[src/rtl/rom_fetch_arbiter_if.sv]
// Request/grant/data bundle between the two ROM clients, the shared ROM and
// the fetch arbiter. The arbiter uses the slave view; clients and ROM use master.
interface rom_fetch_arbiter_if #(
    parameter int ADDR_W = 5,
    parameter int DATA_W = 4,
    parameter int BURST  = 4
);
    logic                    req0;
    logic [ADDR_W-1:0]       base0;
    logic                    req1;
    logic [ADDR_W-1:0]       base1;
    logic                    gnt0;
    logic                    gnt1;
    logic                    done0;
    logic                    done1;
    logic [BURST*DATA_W-1:0] word;
    logic                    busy;
    logic [ADDR_W-1:0]       rom_addr;
    logic [DATA_W-1:0]       rom_q;

    modport slave (
        input  req0, base0, req1, base1, rom_q,
        output gnt0, gnt1, done0, done1, word, busy, rom_addr
    );

    modport master (
        output req0, base0, req1, base1, rom_q,
        input  gnt0, gnt1, done0, done1, word, busy, rom_addr
    );
endinterface

[src/rtl/rom_fetch_arbiter.sv]
// Round-robin arbiter and pipelined burst fetch engine for the shared
// nibble-wide password/ID ROM. Each grant streams BURST consecutive addresses
// and returns them packed MSB-first with a one-cycle done pulse.
module rom_fetch_arbiter #(
    parameter int ADDR_W  = 5,
    parameter int DATA_W  = 4,
    parameter int BURST   = 4,
    parameter int ROM_LAT = 2
) (
    input  logic clk,
    input  logic rst,
    rom_fetch_arbiter_if.slave bus
);
    localparam int WORD_W = BURST * DATA_W;
    localparam int CNT_W  = $clog2(BURST + 1);

    typedef enum logic [1:0] {IDLE, ISSUE, DRAIN, DONE} state_t;

    state_t              state_q, state_d;
    logic                gnt_q, gnt_d;
    logic                gnt_port_q, gnt_port_d;
    logic                last_served_q, last_served_d;
    logic                done_q, done_d;
    logic [WORD_W-1:0]   word_q, word_d;
    logic [WORD_W-1:0]   word_sr_q, word_sr_d;
    logic [ADDR_W-1:0]   rom_addr_q, rom_addr_d;
    logic [CNT_W-1:0]    cnt_q, cnt_d;
    logic [ROM_LAT:0]    vld_q, vld_d;

    logic issue;
    logic capture;
    logic pick;

    // State register: all flops, synchronous active-low reset abandons any burst.
    always_ff @(posedge clk) begin
        // NOTE: sequential state uses non-blocking assignments so every flop
        // samples the pre-edge values, independent of statement order.
        if (!rst) begin
            state_q       <= IDLE;
            gnt_q         <= 1'b0;
            gnt_port_q    <= 1'b0;
            last_served_q <= 1'b1;
            done_q        <= 1'b0;
            word_q        <= '0;
            word_sr_q     <= '0;
            rom_addr_q    <= '0;
            cnt_q         <= '0;
            vld_q         <= '0;
        end else begin
            state_q       <= state_d;
            gnt_q         <= gnt_d;
            gnt_port_q    <= gnt_port_d;
            last_served_q <= last_served_d;
            done_q        <= done_d;
            word_q        <= word_d;
            word_sr_q     <= word_sr_d;
            rom_addr_q    <= rom_addr_d;
            cnt_q         <= cnt_d;
            vld_q         <= vld_d;
        end
    end

    // Next-state: arbitration, address issue, capture pipeline and word assembly.
    always_comb begin
        // NOTE: every signal gets a default first so no path leaves it
        // unassigned, which would otherwise infer a latch.
        state_d       = state_q;
        gnt_d         = gnt_q;
        gnt_port_d    = gnt_port_q;
        last_served_d = last_served_q;
        done_d        = 1'b0;
        word_d        = word_q;
        word_sr_d     = word_sr_q;
        rom_addr_d    = rom_addr_q;
        cnt_d         = cnt_q;
        issue         = 1'b0;
        pick          = 1'b0;
        capture       = vld_q[ROM_LAT];

        // A valid bit leaving the pipeline means rom_q now holds that nibble.
        if (capture) begin
            word_sr_d = (word_sr_q << DATA_W) | WORD_W'(bus.rom_q);
        end

        case (state_q)
            IDLE: begin
                if (bus.req0 || bus.req1) begin
                    // On a tie the port that was not served last wins.
                    pick       = (bus.req0 && bus.req1) ? ~last_served_q : bus.req1;
                    gnt_d      = 1'b1;
                    gnt_port_d = pick;
                    rom_addr_d = pick ? bus.base1 : bus.base0;
                    cnt_d      = CNT_W'(1);
                    word_sr_d  = '0;
                    issue      = 1'b1;
                    state_d    = (BURST == 1) ? DRAIN : ISSUE;
                end
            end
            ISSUE: begin
                rom_addr_d = rom_addr_q + ADDR_W'(1);
                cnt_d      = cnt_q + CNT_W'(1);
                issue      = 1'b1;
                if (cnt_q == CNT_W'(BURST - 1)) begin
                    state_d = DRAIN;
                end
            end
            DRAIN: begin
                // Last nibble: exiting valid bit with nothing behind it.
                if (capture && (vld_q[ROM_LAT-1:0] == '0)) begin
                    word_d        = word_sr_d;
                    done_d        = 1'b1;
                    last_served_d = gnt_port_q;
                    state_d       = DONE;
                end
            end
            DONE: begin
                gnt_d   = 1'b0;
                state_d = IDLE;
            end
            default: state_d = IDLE;
        endcase

        vld_d = {vld_q[ROM_LAT-1:0], issue};
    end

    // Outputs: steer the shared grant/done flops to the owning port.
    always_comb begin
        bus.gnt0     = gnt_q & ~gnt_port_q;
        bus.gnt1     = gnt_q & gnt_port_q;
        bus.done0    = done_q & ~gnt_port_q;
        bus.done1    = done_q & gnt_port_q;
        bus.word     = word_q;
        bus.busy     = (state_q != IDLE);
        bus.rom_addr = rom_addr_q;
    end
endmodule

[src/flat_wrapper.sv]
// flat-port wrapper written by rule: the top's interface ports become plain ports
module rom_fetch_arbiter_flat 
#(
    parameter int ADDR_W  = 5,
    parameter int DATA_W  = 4,
    parameter int BURST   = 4,
    parameter int ROM_LAT = 2
)
  (clk, rst, bus_req0, bus_base0, bus_req1, bus_base1, bus_rom_q, bus_gnt0, bus_gnt1, bus_done0, bus_done1, bus_word, bus_busy, bus_rom_addr);
  rom_fetch_arbiter_if #(.ADDR_W(ADDR_W), .DATA_W(DATA_W), .BURST(BURST)) bus_i ();
  input  logic clk;
  input  logic rst;
  input wire logic [$bits(bus_i.req0)-1:0] bus_req0;
  input wire logic [$bits(bus_i.base0)-1:0] bus_base0;
  input wire logic [$bits(bus_i.req1)-1:0] bus_req1;
  input wire logic [$bits(bus_i.base1)-1:0] bus_base1;
  input wire logic [$bits(bus_i.rom_q)-1:0] bus_rom_q;
  output wire logic [$bits(bus_i.gnt0)-1:0] bus_gnt0;
  output wire logic [$bits(bus_i.gnt1)-1:0] bus_gnt1;
  output wire logic [$bits(bus_i.done0)-1:0] bus_done0;
  output wire logic [$bits(bus_i.done1)-1:0] bus_done1;
  output wire logic [$bits(bus_i.word)-1:0] bus_word;
  output wire logic [$bits(bus_i.busy)-1:0] bus_busy;
  output wire logic [$bits(bus_i.rom_addr)-1:0] bus_rom_addr;
  assign bus_i.req0 = bus_req0;
  assign bus_i.base0 = bus_base0;
  assign bus_i.req1 = bus_req1;
  assign bus_i.base1 = bus_base1;
  assign bus_i.rom_q = bus_rom_q;
  assign bus_gnt0 = bus_i.gnt0;
  assign bus_gnt1 = bus_i.gnt1;
  assign bus_done0 = bus_i.done0;
  assign bus_done1 = bus_i.done1;
  assign bus_word = bus_i.word;
  assign bus_busy = bus_i.busy;
  assign bus_rom_addr = bus_i.rom_addr;
  rom_fetch_arbiter #(.ADDR_W(ADDR_W), .DATA_W(DATA_W), .BURST(BURST), .ROM_LAT(ROM_LAT)) u_core (.clk(clk), .rst(rst), .bus(bus_i));
endmodule
[config.mk]
export PLATFORM = ihp-sg13g2
export DESIGN_NAME = rom_fetch_arbiter_flat
export DESIGN_NICKNAME = d
export VERILOG_FILES = /design/src/rtl/rom_fetch_arbiter_if.sv /design/src/rtl/rom_fetch_arbiter.sv /design/src/flat_wrapper.sv
export SDC_FILE = /design/constraint.sdc
export NUM_CORES = 1
export LEC_CHECK = 0
export ABC_AREA = 0
export ABC_CLOCK_PERIOD_IN_PS = 920
export BUFFER_PORTS_ARGS = -buffer_cell sg13g2_buf_2
export CELL_PAD_IN_SITES_DETAIL_PLACEMENT = 0
export CELL_PAD_IN_SITES_GLOBAL_PLACEMENT = 1
export CORE_UTILIZATION = 41
export CTS_CLUSTER_DIAMETER = 100
export DETAILED_ROUTE_END_ITERATION = 10
export GPL_TIMING_DRIVEN = 0
export HOLD_SLACK_MARGIN = 0.15
export PLACE_DENSITY_LB_ADDON = 0.05
export SLEW_MARGIN = 20
export SYNTH_ARGS = -nofsm -noshare
export SYNTH_HDL_FRONTEND = slang
export SYNTH_SLANG_ARGS = --single-unit
[constraint.sdc]
create_clock -name clk -period 0.92 [get_ports clk]
set_input_delay 0.092 -clock clk [delete_from_list [all_inputs] [get_ports clk]]
set_output_delay 0.092 -clock clk [all_outputs]
set_load 0.02 [all_outputs]
==> impl_metrics.py, run 1 <==
metrics = {
    "status": {
        "status": "complete, but fails checks",
        "failed_checks": "negative setup slack",
    },
    "logic_synthesis": {
        "yosys.area.top_type_share_pct": 54.8,
        "ys_top_cells_by_area": "dfrbpq_1, nor2b_1, mux2_1, nor3_2, nor2_1",
        "syn_avg_cell_area_um2": 19.0,
        "synth_compound_area_share_pct": 6.30,
        "yosys.area_share.simple_pct": 25.0,
        "yosys.area_share.xor_xnor_pct": 0,
        "mappedNetlistArea_mm2": 0.00438,
        "synth_cells": 231,
        "yosys_warnings": 1,
        "ys_ff_latch": 49,
        "synthFlopType": "dfrbpq_1",
        "synth_comb_area_leader": "simple AND/OR/NAND/NOR gates",
        "yosysTopAreaCell": "dfrbpq_1",
        "yosysSeqAreaShare_pct": 54.8,
        "muxShareOfSynthArea_pct": 6.63,
        "synthDistinctLibCells": 30,
    },
    "timing": {
        "setup_slack_ps": -174,
        "slew_viol_final": 0,
        "tns_ps": -2720,
        "period_needed_ps": 1090,
        "setup_viol": 18,
        "hold_slack_ps": 163,
        "worst_pin_slew_ps": 264,
        "max_freq_mhz": 914,
        "hold_viol": 0,
        "slew_headroom_pct": 89.5,
        "fin_crit_sh_pct": 119,
        "rsz0062_at_grt": "true",
        "fin_skew_ps": 5.57,
        "drv_fanout": 0,
    },
    "routing": {
        "wl_metal2_um": 4410,
        "wl_um": 8400,
        "first_iter_violations": 61,
        "firstDrtPassIters": 4,
        "avgViaCountPerCell": 4.87,
        "vias": 1915,
        "wl_per_cell_um": 21.4,
        "drc": 0,
        "drtAntennaViolNets": 0,
        "metal4WireLength_um": 172,
        "metal3WireLength_um": 3820,
    },
    "final_layout": {
        "instances_no_fill": 393,
        "fin_nets": 406,
        "finalInstanceArea_mm2": 0.00622,
        "drive_gt1_share_pct": 32.3,
        "layout-area-overhead-vs-synth_pct": 42.0,
        "diodes": 0,
        "utilization_pct": 61.6,
    },
    "power_and_ir_drop": {
        "p_comb_share_pct": 9.3,
        "pwr-share-seq_pct": 70.1,
        "ir_worst_vdd_uv": 6750,
        "swShare_pct": 16.8,
        "p_clk_share_pct": 20.6,
        "power_report.internal_total_mw": 3.51,
        "power_density_mw_per_mm2": 678,
        "power_switching_mw": 0.707,
        "total_power_mw": 4.21,
        "leakagePower_nw": 281,
    },
    "floorplan": {
        "dieArea_mm2": 0.0191,
        "fp.dieW_um": 138,
        "ios": 44,
        "start_util_pct": 43.4,
        "taps": 0,
        "rows": 26,
        "die_height_um": 138,
        "core_mm2": 0.0101,
    },
    "clocking": {
        "clk_pin_slew_worst_paths_ps": 50,
        "worstSkewPairLatency_ps": 230,
        "h-tree-depth": 3,
        "cts.sinks": 49,
        "cts_tree": "built",
        "cts.path.max_buffers": 2,
        "cts_made_buffers": 9,
        "root_buffer": "buf_4",
    },
    "worst_setup_path": {
        "end_kind": "flip-flop",
        "cp.required_ps": 1030,
        "path_class": "flip-flop to flip-flop",
        "r2r_cells": 9,
        "worstPathMaxFanout": 8,
        "start_kind": "flip-flop",
        "cp.arrival_ps": 1210,
    },
    "global_route": {
        "grt_overflow": 0,
        "antenna_found_initial": 0,
        "grt_pass1_vias": 2007,
        "track_usage_pct": 6.10,
        "grt_pass1_wl_um": 13000,
        "grt_max_degree": 9,
    },
    "job": {
        "maxCapViolCount": 0,
    },
    "min_path": {
        "hold_depth": 5,
        "hp-class": "primary input to flip-flop",
    },
    "place": {
        "hpwl_um": 5960,
        "gp_congestion": 0.494,
        "placedCellCount": 332,
        "portBuffers": 42,
        "pre_cts_ws_ps": -518,
        "place_area_mm2": 0.00519,
    },
}
## kinds of logic after synthesis
logic type             count (synthesis)
and+or+nand+nor                      114
AOI/OAI and AO/OA                     27
other                                  1
buffers and inverters                 24
DFF                                   49
muxes                                 16
## sequential cells by signal, summed over array words and instances (netlist names), 2 cells and up
| name | cells |
|---|---|
| u_core.bus.word | 16 |
| u_core.vld_q | 3 |
| u_core.bus.rom_addr | 5 |
| u_core.cnt_q | 3 |
| u_core.word_sr_q | 16 |
| u_core.state_q | 2 |
## cell usage after synthesis, types with 2 or more instances
cell type / n
o21ai_1: 9
nor3_2: 11
dfrbpq_1: 49
nor2b_1: 36
mux2_1: 16
nor2_1: 24
nand4_1: 2
nand3_1: 6
a221oi_1: 4
nand2_1: 7
buf_16: 3
buf_1: 3
buf_2: 3
a21o_1: 2
and2_1: 5
nor3_1: 6
buf_8: 2
nand2b_1: 3
inv_1: 12
or2_1: 5
a21oi_1: 11
and3_1: 4
## per-layer routing
layer,part of all wire [%],GRT usage [%],up-vias
Metal3,45,10.3,29
Metal5,0,0,-
Metal2,52,14.6,800
Metal1,-,-,1086
Metal4,2.0,0,0
## cell type report
type / count / area (um^2)
fill: 536 / 3880
tie: 49 / 356
timing repair buffer: 100 / 1240
clock buffer: 9 / 131
buffer: 9 / 192
multi-input combinational: 157 / 1770
sequential: 49 / 2410
inverter: 13 / 79.8
clock inverter: 7 / 38.1
## path summary, 6_finish.rpt
kind | slack (ps) | to | startpoint
max | -170 | u_core.bus.word[1] | u_core.state_q[0]
min | 160 | u_core.bus.rom_addr[4] | bus_base1[4]
max reg2reg | -170 | u_core.bus.word[1] | u_core.state_q[0]
min reg2reg | 290 | u_core.vld_q[1] | u_core.vld_q[0]
## power groups by stage
stage / clock [mW] / sequential (mW) / combinational (mW)
5_1_grt: 0.998 / 2.95 / 0.432
6_report: 0.870 / 2.95 / 0.392
4_1_cts: 0.896 / 2.95 / 0.328
3_5_place_dp: 0 / 2.99 / 0.285
3_3_place_gp: 0 / 2.99 / 0.274
2_1_floorplan: 0 / 3.00 / 0.173
## critical path: stages, from the launching register on
cell	delay, ps
dfrbpq_2	200
nand2b_1	110
or4_1	190
buf_8	90
buf_16	70
buf_16	70
buf_16	70
buf_1	70
nor2_2	60
nor3_2	40
## timing repair
item                                    CTS  global route
hold buffers                              9             0
setup buffers                            23            23
gates resized for setup                  37            33
endpoints found under the hold margin     7             0
pin swaps                                13            17
endpoints found under the setup margin   45            38
## layout by cell type, fill, tap and decap left out, drive strengths merged, types with 5 or more instances in the layout
cell type    instances
buf                109
tiehi               49
dfrbpq              49
nor2b               36
nor2                24
inv                 20
nor3                17
mux2                16
a21oi               11
o21ai                9
dlygate4sd3          9
nand2                8
nand3                6
and2                 5
or2                  5
No activity file was read; power rests on OpenSTA's default activity.
==> run 2: changes to the inputs <==
- ABC_AREA: 0 -> 1
- CORE_UTILIZATION: 41 -> 40
==> run 2 against run 1 <==
Against the previous run: the flow now finishes without violations; sequential share of layout area is 0.54 points lower; die area grew 3.1%; hold slack lost 3.1 ps; combinational power increased by 32%; via count up 6.0%; design area rose by 1.3%; critical path depth unchanged; count of clock-buffer cells in the layout did not move; critical path type unchanged; highest routed layer unchanged.
==> impl_metrics.py, run 2 <==
metrics = {
    "place": {
        "gp_congestion": 0.457,
        "portBuffers": 42,
        "hpwl_um": 6310,
    },
    "final_layout": {
        "final_cell_mix": "buf_2, tiehi, dfrbpq_1, nor2_1, inv_1",
        "fill_cells": 611,
        "drive_gt1_share_pct": 35.3,
        "diodes": 0,
        "utilization_pct": 58.7,
        "fin_nets": 443,
        "layout-area-overhead-vs-synth_pct": 41.5,
    },
    "timing": {
        "fin_crit_sh_pct": 99.6,
        "setup_viol": 0,
        "drv_fanout": 0,
        "hold_viol": 0,
        "slew_viol_final": 0,
        "fin_skew_ps": 5.85,
        "slew_headroom_pct": 91.4,
        "tns_ps": 0,
        "max_freq_mhz": 1090,
        "period_needed_ps": 916,
        "worst_pin_slew_ps": 215,
        "rsz0062_at_grt": "true",
    },
    "floorplan": {
        "core_mm2": 0.0107,
        "die_height_um": 140,
        "start_util_pct": 41.5,
        "rows": 27,
        "dieArea_mm2": 0.0197,
        "fp.dieW_um": 140,
        "taps": 0,
        "ios": 44,
    },
    "worst_setup_path": {
        "worstPathMaxFanout": 8,
        "reg2reg_slack_ps": 4,
        "path_class": "flip-flop to flip-flop",
        "r2r_cells": 9,
        "r2r-start": "u_core.vld_q[2]",
        "start_kind": "flip-flop",
        "cpLargestDelayFamily": "buffers and inverters",
        "reg2reg_to": "u_core.bus.word[13]",
        "crit_slowest_cell": "dfrbpq_1",
        "cp.arrival_ps": 1030,
        "end_kind": "flip-flop",
        "path_cells": "buf_8 > nand2_2 > nor2_2 > buf_2 > inv_4 > buf_8 > buf_16 > nor2_2 > nor3_2",
        "cp.required_ps": 1030,
        "cpPeakStageDelay_ps": 200,
        "worst-path-buf-inv": 5,
    },
    "min_path": {
        "min_delay_worst_endpoint": "u_core.bus.rom_addr[4]",
        "min_from": "bus_base0[4]",
        "hold_depth": 4,
        "hp-class": "primary input to flip-flop",
    },
    "power_and_ir_drop": {
        "ir_worst_vdd_uv": 9980,
        "power_density_mw_per_mm2": 697,
        "leakagePower_nw": 315,
    },
    "routing": {
        "first_iter_violations": 95,
        "firstDrtPassIters": 4,
        "wl_um": 8530,
        "vias": 2029,
        "wl_per_cell_um": 19.8,
        "avgViaCountPerCell": 4.72,
        "drc": 0,
        "drtAntennaViolNets": 0,
    },
    "logic_synthesis": {
        "synthDistinctLibCells": 22,
        "yosys.area.top_type_share_pct": 54.0,
        "yosysSeqAreaShare_pct": 54.0,
        "yosysTopAreaCell": "dfrbpq_1",
        "ys_top_cells_by_area": "dfrbpq_1, nor2_1, nand2_1, inv_1, a21oi_1",
        "synth.most_common_cell": "nor2_1",
        "synth_cells": 279,
        "synth_commonest_cells": "nor2_1, dfrbpq_1, nand2_1",
        "mappedNetlistArea_mm2": 0.00445,
        "yosys_warnings": 1,
        "synthFlopType": "dfrbpq_1",
        "ys_ff_latch": 49,
        "syn_avg_cell_area_um2": 15.9,
    },
    "global_route": {
        "track_usage_pct": 6.04,
        "grt_pass1_wl_um": 13100,
        "antenna_found_initial": 0,
        "grt_overflow": 0,
        "grt_pass1_vias": 2210,
        "grt_max_degree": 9,
    },
    "clocking": {
        "h-tree-depth": 3,
        "worstSkewPairLatency_ps": 240,
        "root_buffer": "buf_4",
        "cts.sinks": 49,
        "clk_pin_slew_worst_paths_ps": 50,
        "cts_tree": "built",
        "cts.path.max_buffers": 2,
        "cts_made_buffers": 9,
    },
    "status": {
        "status": "completed",
    },
    "job": {
        "maxCapViolCount": 0,
    },
}
run 2: repair_timing:
action / 4_1_cts / 5_1_grt
endpoints found under the hold margin: 8 / 0
setup endpoints to repair: 45 / 42
gates resized for setup: 36 / 48
hold buffers: 11 / 0
pin swaps: 19 / 19
setup buffers: 8 / 15
run 2: report_power, final:
part / total [mW] / switching [mW] / internal [mW]
Sequential: 2.97 / 0.0305 / 2.94
Combinational: 0.519 / 0.254 / 0.266
Clock: 0.897 / 0.512 / 0.384
run 2: cell families after synthesis:
| family | Yosys count | synth area share (%) |
|---|---|---|
| buf+inv | 46 | 9.50 |
| compound gates | 29 | 6.04 |
| other cells | 1 | 0.163 |
| simple gates | 154 | 30.3 |
| flops | 49 | 54.0 |
run 2: layout make-up:
type / instances / area [um^2] / share of cell area, %
Clock inverter: 7 / 38.1 / 0.605
Clock buffer: 9 / 131 / 2.08
Multi-Input combinational cell: 183 / 1790 / 28.5
Buffer: 13 / 247 / 3.92
Timing Repair Buffer: 87 / 1130 / 18.0
Sequential cell: 49 / 2400 / 38.2
Tie cell: 49 / 356 / 5.65
Inverter: 33 / 194 / 3.08
run 2: how the worst max path moves through the flow:
stage                     slack, ps                  end         startpoint  cells past startpoint
after global placement           -4  u_core.word_sr_q[2]  u_core.state_q[0]                      6
after CTS                       -60  u_core.bus.word[12]    u_core.vld_q[2]                      9
after global routing            -50      u_core.cnt_q[2]  u_core.state_q[0]                      8
after detailed placement       -470  u_core.word_sr_q[2]  u_core.state_q[0]                      8
after floorplan                 130   u_core.bus.word[8]  u_core.state_q[0]                      7
final                             4  u_core.bus.word[13]    u_core.vld_q[2]                      9
run 2: worst reg2reg max path, stage by stage, from the launching register on:
cell      delay [ps]
dfrbpq_1         200
buf_8             80
nand2_2           50
nor2_2            80
buf_2            100
inv_4             30
buf_8             80
buf_16            80
nor2_2            60
nor3_2            40
run 2: through the flow:
step	std cells	hold WS [ps]	total power [mW]	setup slack, ps	cell area [um^2]
6_report	430	160	4.39	3.75	6290
5_1_grt	430	165	4.56	-51.9	6290
4_1_cts	416	150	4.33	-63.9	5880
3_5_place_dp	381	268	3.38	-469	5270
3_3_place_gp	369	266	3.36	-3.63	5180
2_1_floorplan	327	251	3.25	130	4800
run 2: per-layer routing:
metal | vias to the layer above | global-route usage [%] | wire (um)
Metal1 | 1162 | - | -
Metal2 | 857 | 14.0 | 4490
Metal3 | 10 | 10.5 | 4000
Metal4 | 0 | 0 | 29
Metal5 | - | 0 | 0
==> run 3: changes to the inputs <==
- CORE_UTILIZATION: 40 -> 41
- CTS_BUF_LIST: not set -> sg13g2_buf_4 sg13g2_buf_8
- PLACE_DENSITY: not set -> 0.79
- PLACE_DENSITY_LB_ADDON: 0.05 -> not set
==> run 3 against run 2 <==
Against the previous run: the run now ends with negative setup slack unresolved; count of clock-buffer cells in the layout stayed put; hold slack improved by 5.1 ps; setup slack got worse by 18 ps; first-iteration DRC count shrank 28%; clock skew grew 1.1 ps; combinational power fell by 6.2%; routed wire length increased by 0.18%; critical path depth is the same; global-route usage grew 0.20 points; critical path type unchanged.
==> impl_metrics.py, run 3 (same netlist as run 2, synthesis figures left out) <==
metrics = {
    "status": {
        "status": "complete, but fails checks",
        "failed_checks": "negative setup slack",
    },
    "floorplan": {
        "rows": 27,
        "core_mm2": 0.0106,
        "ios": 44,
        "start_util_pct": 42.0,
        "dieArea_mm2": 0.0194,
        "fp.dieW_um": 139,
        "die_height_um": 139,
        "taps": 0,
    },
    "final_layout": {
        "diodes": 0,
        "final_cell_mix": "buf_2, tiehi, dfrbpq_1, nor2_1, inv_1",
        "fin_nets": 439,
        "fill_cells": 583,
        "drive_gt1_share_pct": 33.8,
        "layout-area-overhead-vs-synth_pct": 38.7,
        "finalInstanceArea_mm2": 0.00617,
        "final_common_cell": "buf_2",
    },
    "place": {
        "gp_congestion": 0.485,
        "hpwl_um": 6260,
        "place_area_mm2": 0.00527,
        "pre_cts_ws_ps": -468,
        "portBuffers": 42,
    },
    "clocking": {
        "worstSkewPairLatency_ps": 240,
        "h-tree-depth": 3,
        "cts_tree": "built",
        "cts_made_buffers": 9,
        "root_buffer": "buf_4",
        "cts.path.max_buffers": 2,
        "cts.sinks": 49,
        "clk_pin_slew_worst_paths_ps": 50,
    },
    "timing": {
        "slew_headroom_pct": 90.9,
        "max_freq_mhz": 1070,
        "hold_viol": 0,
        "fin_crit_sh_pct": 102,
        "period_needed_ps": 934,
        "rsz0062_at_grt": "true",
        "drv_fanout": 0,
        "setup_slack_ps": -14.3,
        "setup_viol": 5,
        "worst_pin_slew_ps": 229,
        "fin_skew_ps": 7.00,
        "slew_viol_final": 0,
    },
    "routing": {
        "drc": 0,
        "vias": 2028,
        "drtAntennaViolNets": 0,
        "metal4WireLength_um": 36,
        "wl_um": 8540,
        "avgViaCountPerCell": 4.76,
        "wl_metal2_um": 4750,
        "first_iter_violations": 68,
        "wl_per_cell_um": 20.0,
        "metal3WireLength_um": 3750,
        "firstDrtPassIters": 4,
    },
    "worst_setup_path": {
        "path_cells": "buf_1 > nor2_2 > nand2_2 > buf_8 > buf_16 > nand2_2 > buf_8 > buf_16 > nor2b_2",
        "path_class": "flip-flop to flip-flop",
        "r2r-start": "u_core.state_q[0]",
        "setup.worst_path.end": "u_core.word_sr_q[7]",
        "cpLargestDelayFamily": "buffers and inverters",
        "crit_slowest_cell": "dfrbpq_2",
        "cp.arrival_ps": 1050,
        "r2r_cells": 9,
        "cpPeakStageDelay_ps": 200,
        "cp.required_ps": 1040,
        "start_kind": "flip-flop",
        "reg2reg_to": "u_core.word_sr_q[7]",
        "worstSetupStartpoint": "u_core.state_q[0]",
        "reg2reg_slack_ps": -10,
        "worstPathMaxFanout": 8,
        "end_kind": "flip-flop",
        "path_depth": 9,
        "worst-path-buf-inv": 5,
    },
    "power_and_ir_drop": {
        "power_density_mw_per_mm2": 703,
        "ir_worst_vdd_uv": 5740,
        "leakagePower_nw": 314,
    },
    "global_route": {
        "grt_max_degree": 9,
        "antenna_found_initial": 0,
        "grt_pass1_wl_um": 13500,
        "track_usage_pct": 6.23,
        "grt_overflow": 0,
        "grt_pass1_vias": 2214,
    },
    "job": {
        "maxCapViolCount": 0,
    },
    "min_path": {
        "hp-class": "primary input to flip-flop",
    },
}
==> run 3: changes by cell type in the layout (fill, tap and decap cells not counted), moves of 2 or more <==
cell / delta
nor3_1: +7
nor3_2: -7
nand2_1: +2
buf_1: -5
nand2_2: -2
buf_4: +2
==> run 3: how the worst min path moves through the flow <==
stage | from | endpoint | cells after the start | slack, ps
after global placement | u_core.vld_q[0] | u_core.vld_q[1] | 2 | 260
after floorplan | u_core.vld_q[1] | u_core.vld_q[2] | 2 | 250
after CTS | bus_base0[2] | u_core.bus.rom_addr[2] | 5 | 150
final | bus_req1 | u_core.bus.rom_addr[3] | 4 | 160
after detailed placement | rst | u_core.vld_q[1] | 3 | 250
after global routing | bus_req1 | u_core.bus.rom_addr[3] | 4 | 160
==> run 3: routing by layer <==
layer,global-route usage [%],part of all wire (%)
Metal4,0,0.42
Metal5,0,0
Metal3,9.87,44
Metal2,15.8,56
==> run 3: repair_timing <==
item | 4_1_cts | 5_1_grt
resized for setup | 41 | 35
hold buffers | 11 | 0
endpoints found under the hold margin | 8 | 0
pin swaps | 22 | 14
endpoints found under the setup margin | 44 | 42
setup buffers | 12 | 8
==> run 3: final cells by class <==
| class | count | area, um^2 | share of cell area (%) |
|---|---|---|---|
| sequential | 49 | 2410 | 39.0 |
| multi-input combinational | 183 | 1740 | 28.1 |
| timing repair buffer | 84 | 1080 | 17.4 |
| tie | 49 | 356 | 5.76 |
| buffer | 12 | 234 | 3.79 |
| inverter | 33 | 192 | 3.12 |
| clock buffer | 9 | 131 | 2.12 |
| clock inverter | 7 | 38.1 | 0.618 |
==> run 3: stage by stage <==
stage | total power [mW] | hold slack [ps] | utilization (%) | std cells | TNS [ps]
floorplan | 3.25 | 251 | - | 327 | 0
global placement | 3.36 | 260 | 48.9 | 369 | 0
detailed placement | 3.37 | 248 | 49.8 | 381 | -11100
CTS | 4.33 | 152 | 56.4 | 420 | -558
global route | 4.50 | 156 | 58.3 | 426 | -1010
finish | 4.34 | 165 | 58.3 | 426 | -41.8
==> run 3: power by group <==
group | internal [mW] | total [mW] | switching, mW
registers | 2.94 | 2.97 | 0.0294
clock network | 0.384 | 0.876 | 0.492
logic | 0.240 | 0.487 | 0.246
total | 3.57 | 4.34 | 0.768
==> run 3: worst register-to-register path, stage by stage (launching register included) <==
cell and delay (ps):
dfrbpq_2 200, buf_1 80, nor2_2 40, nand2_2 40, buf_8 80, buf_16 70, nand2_2 80, buf_8 110
buf_16 80, nor2b_2 40
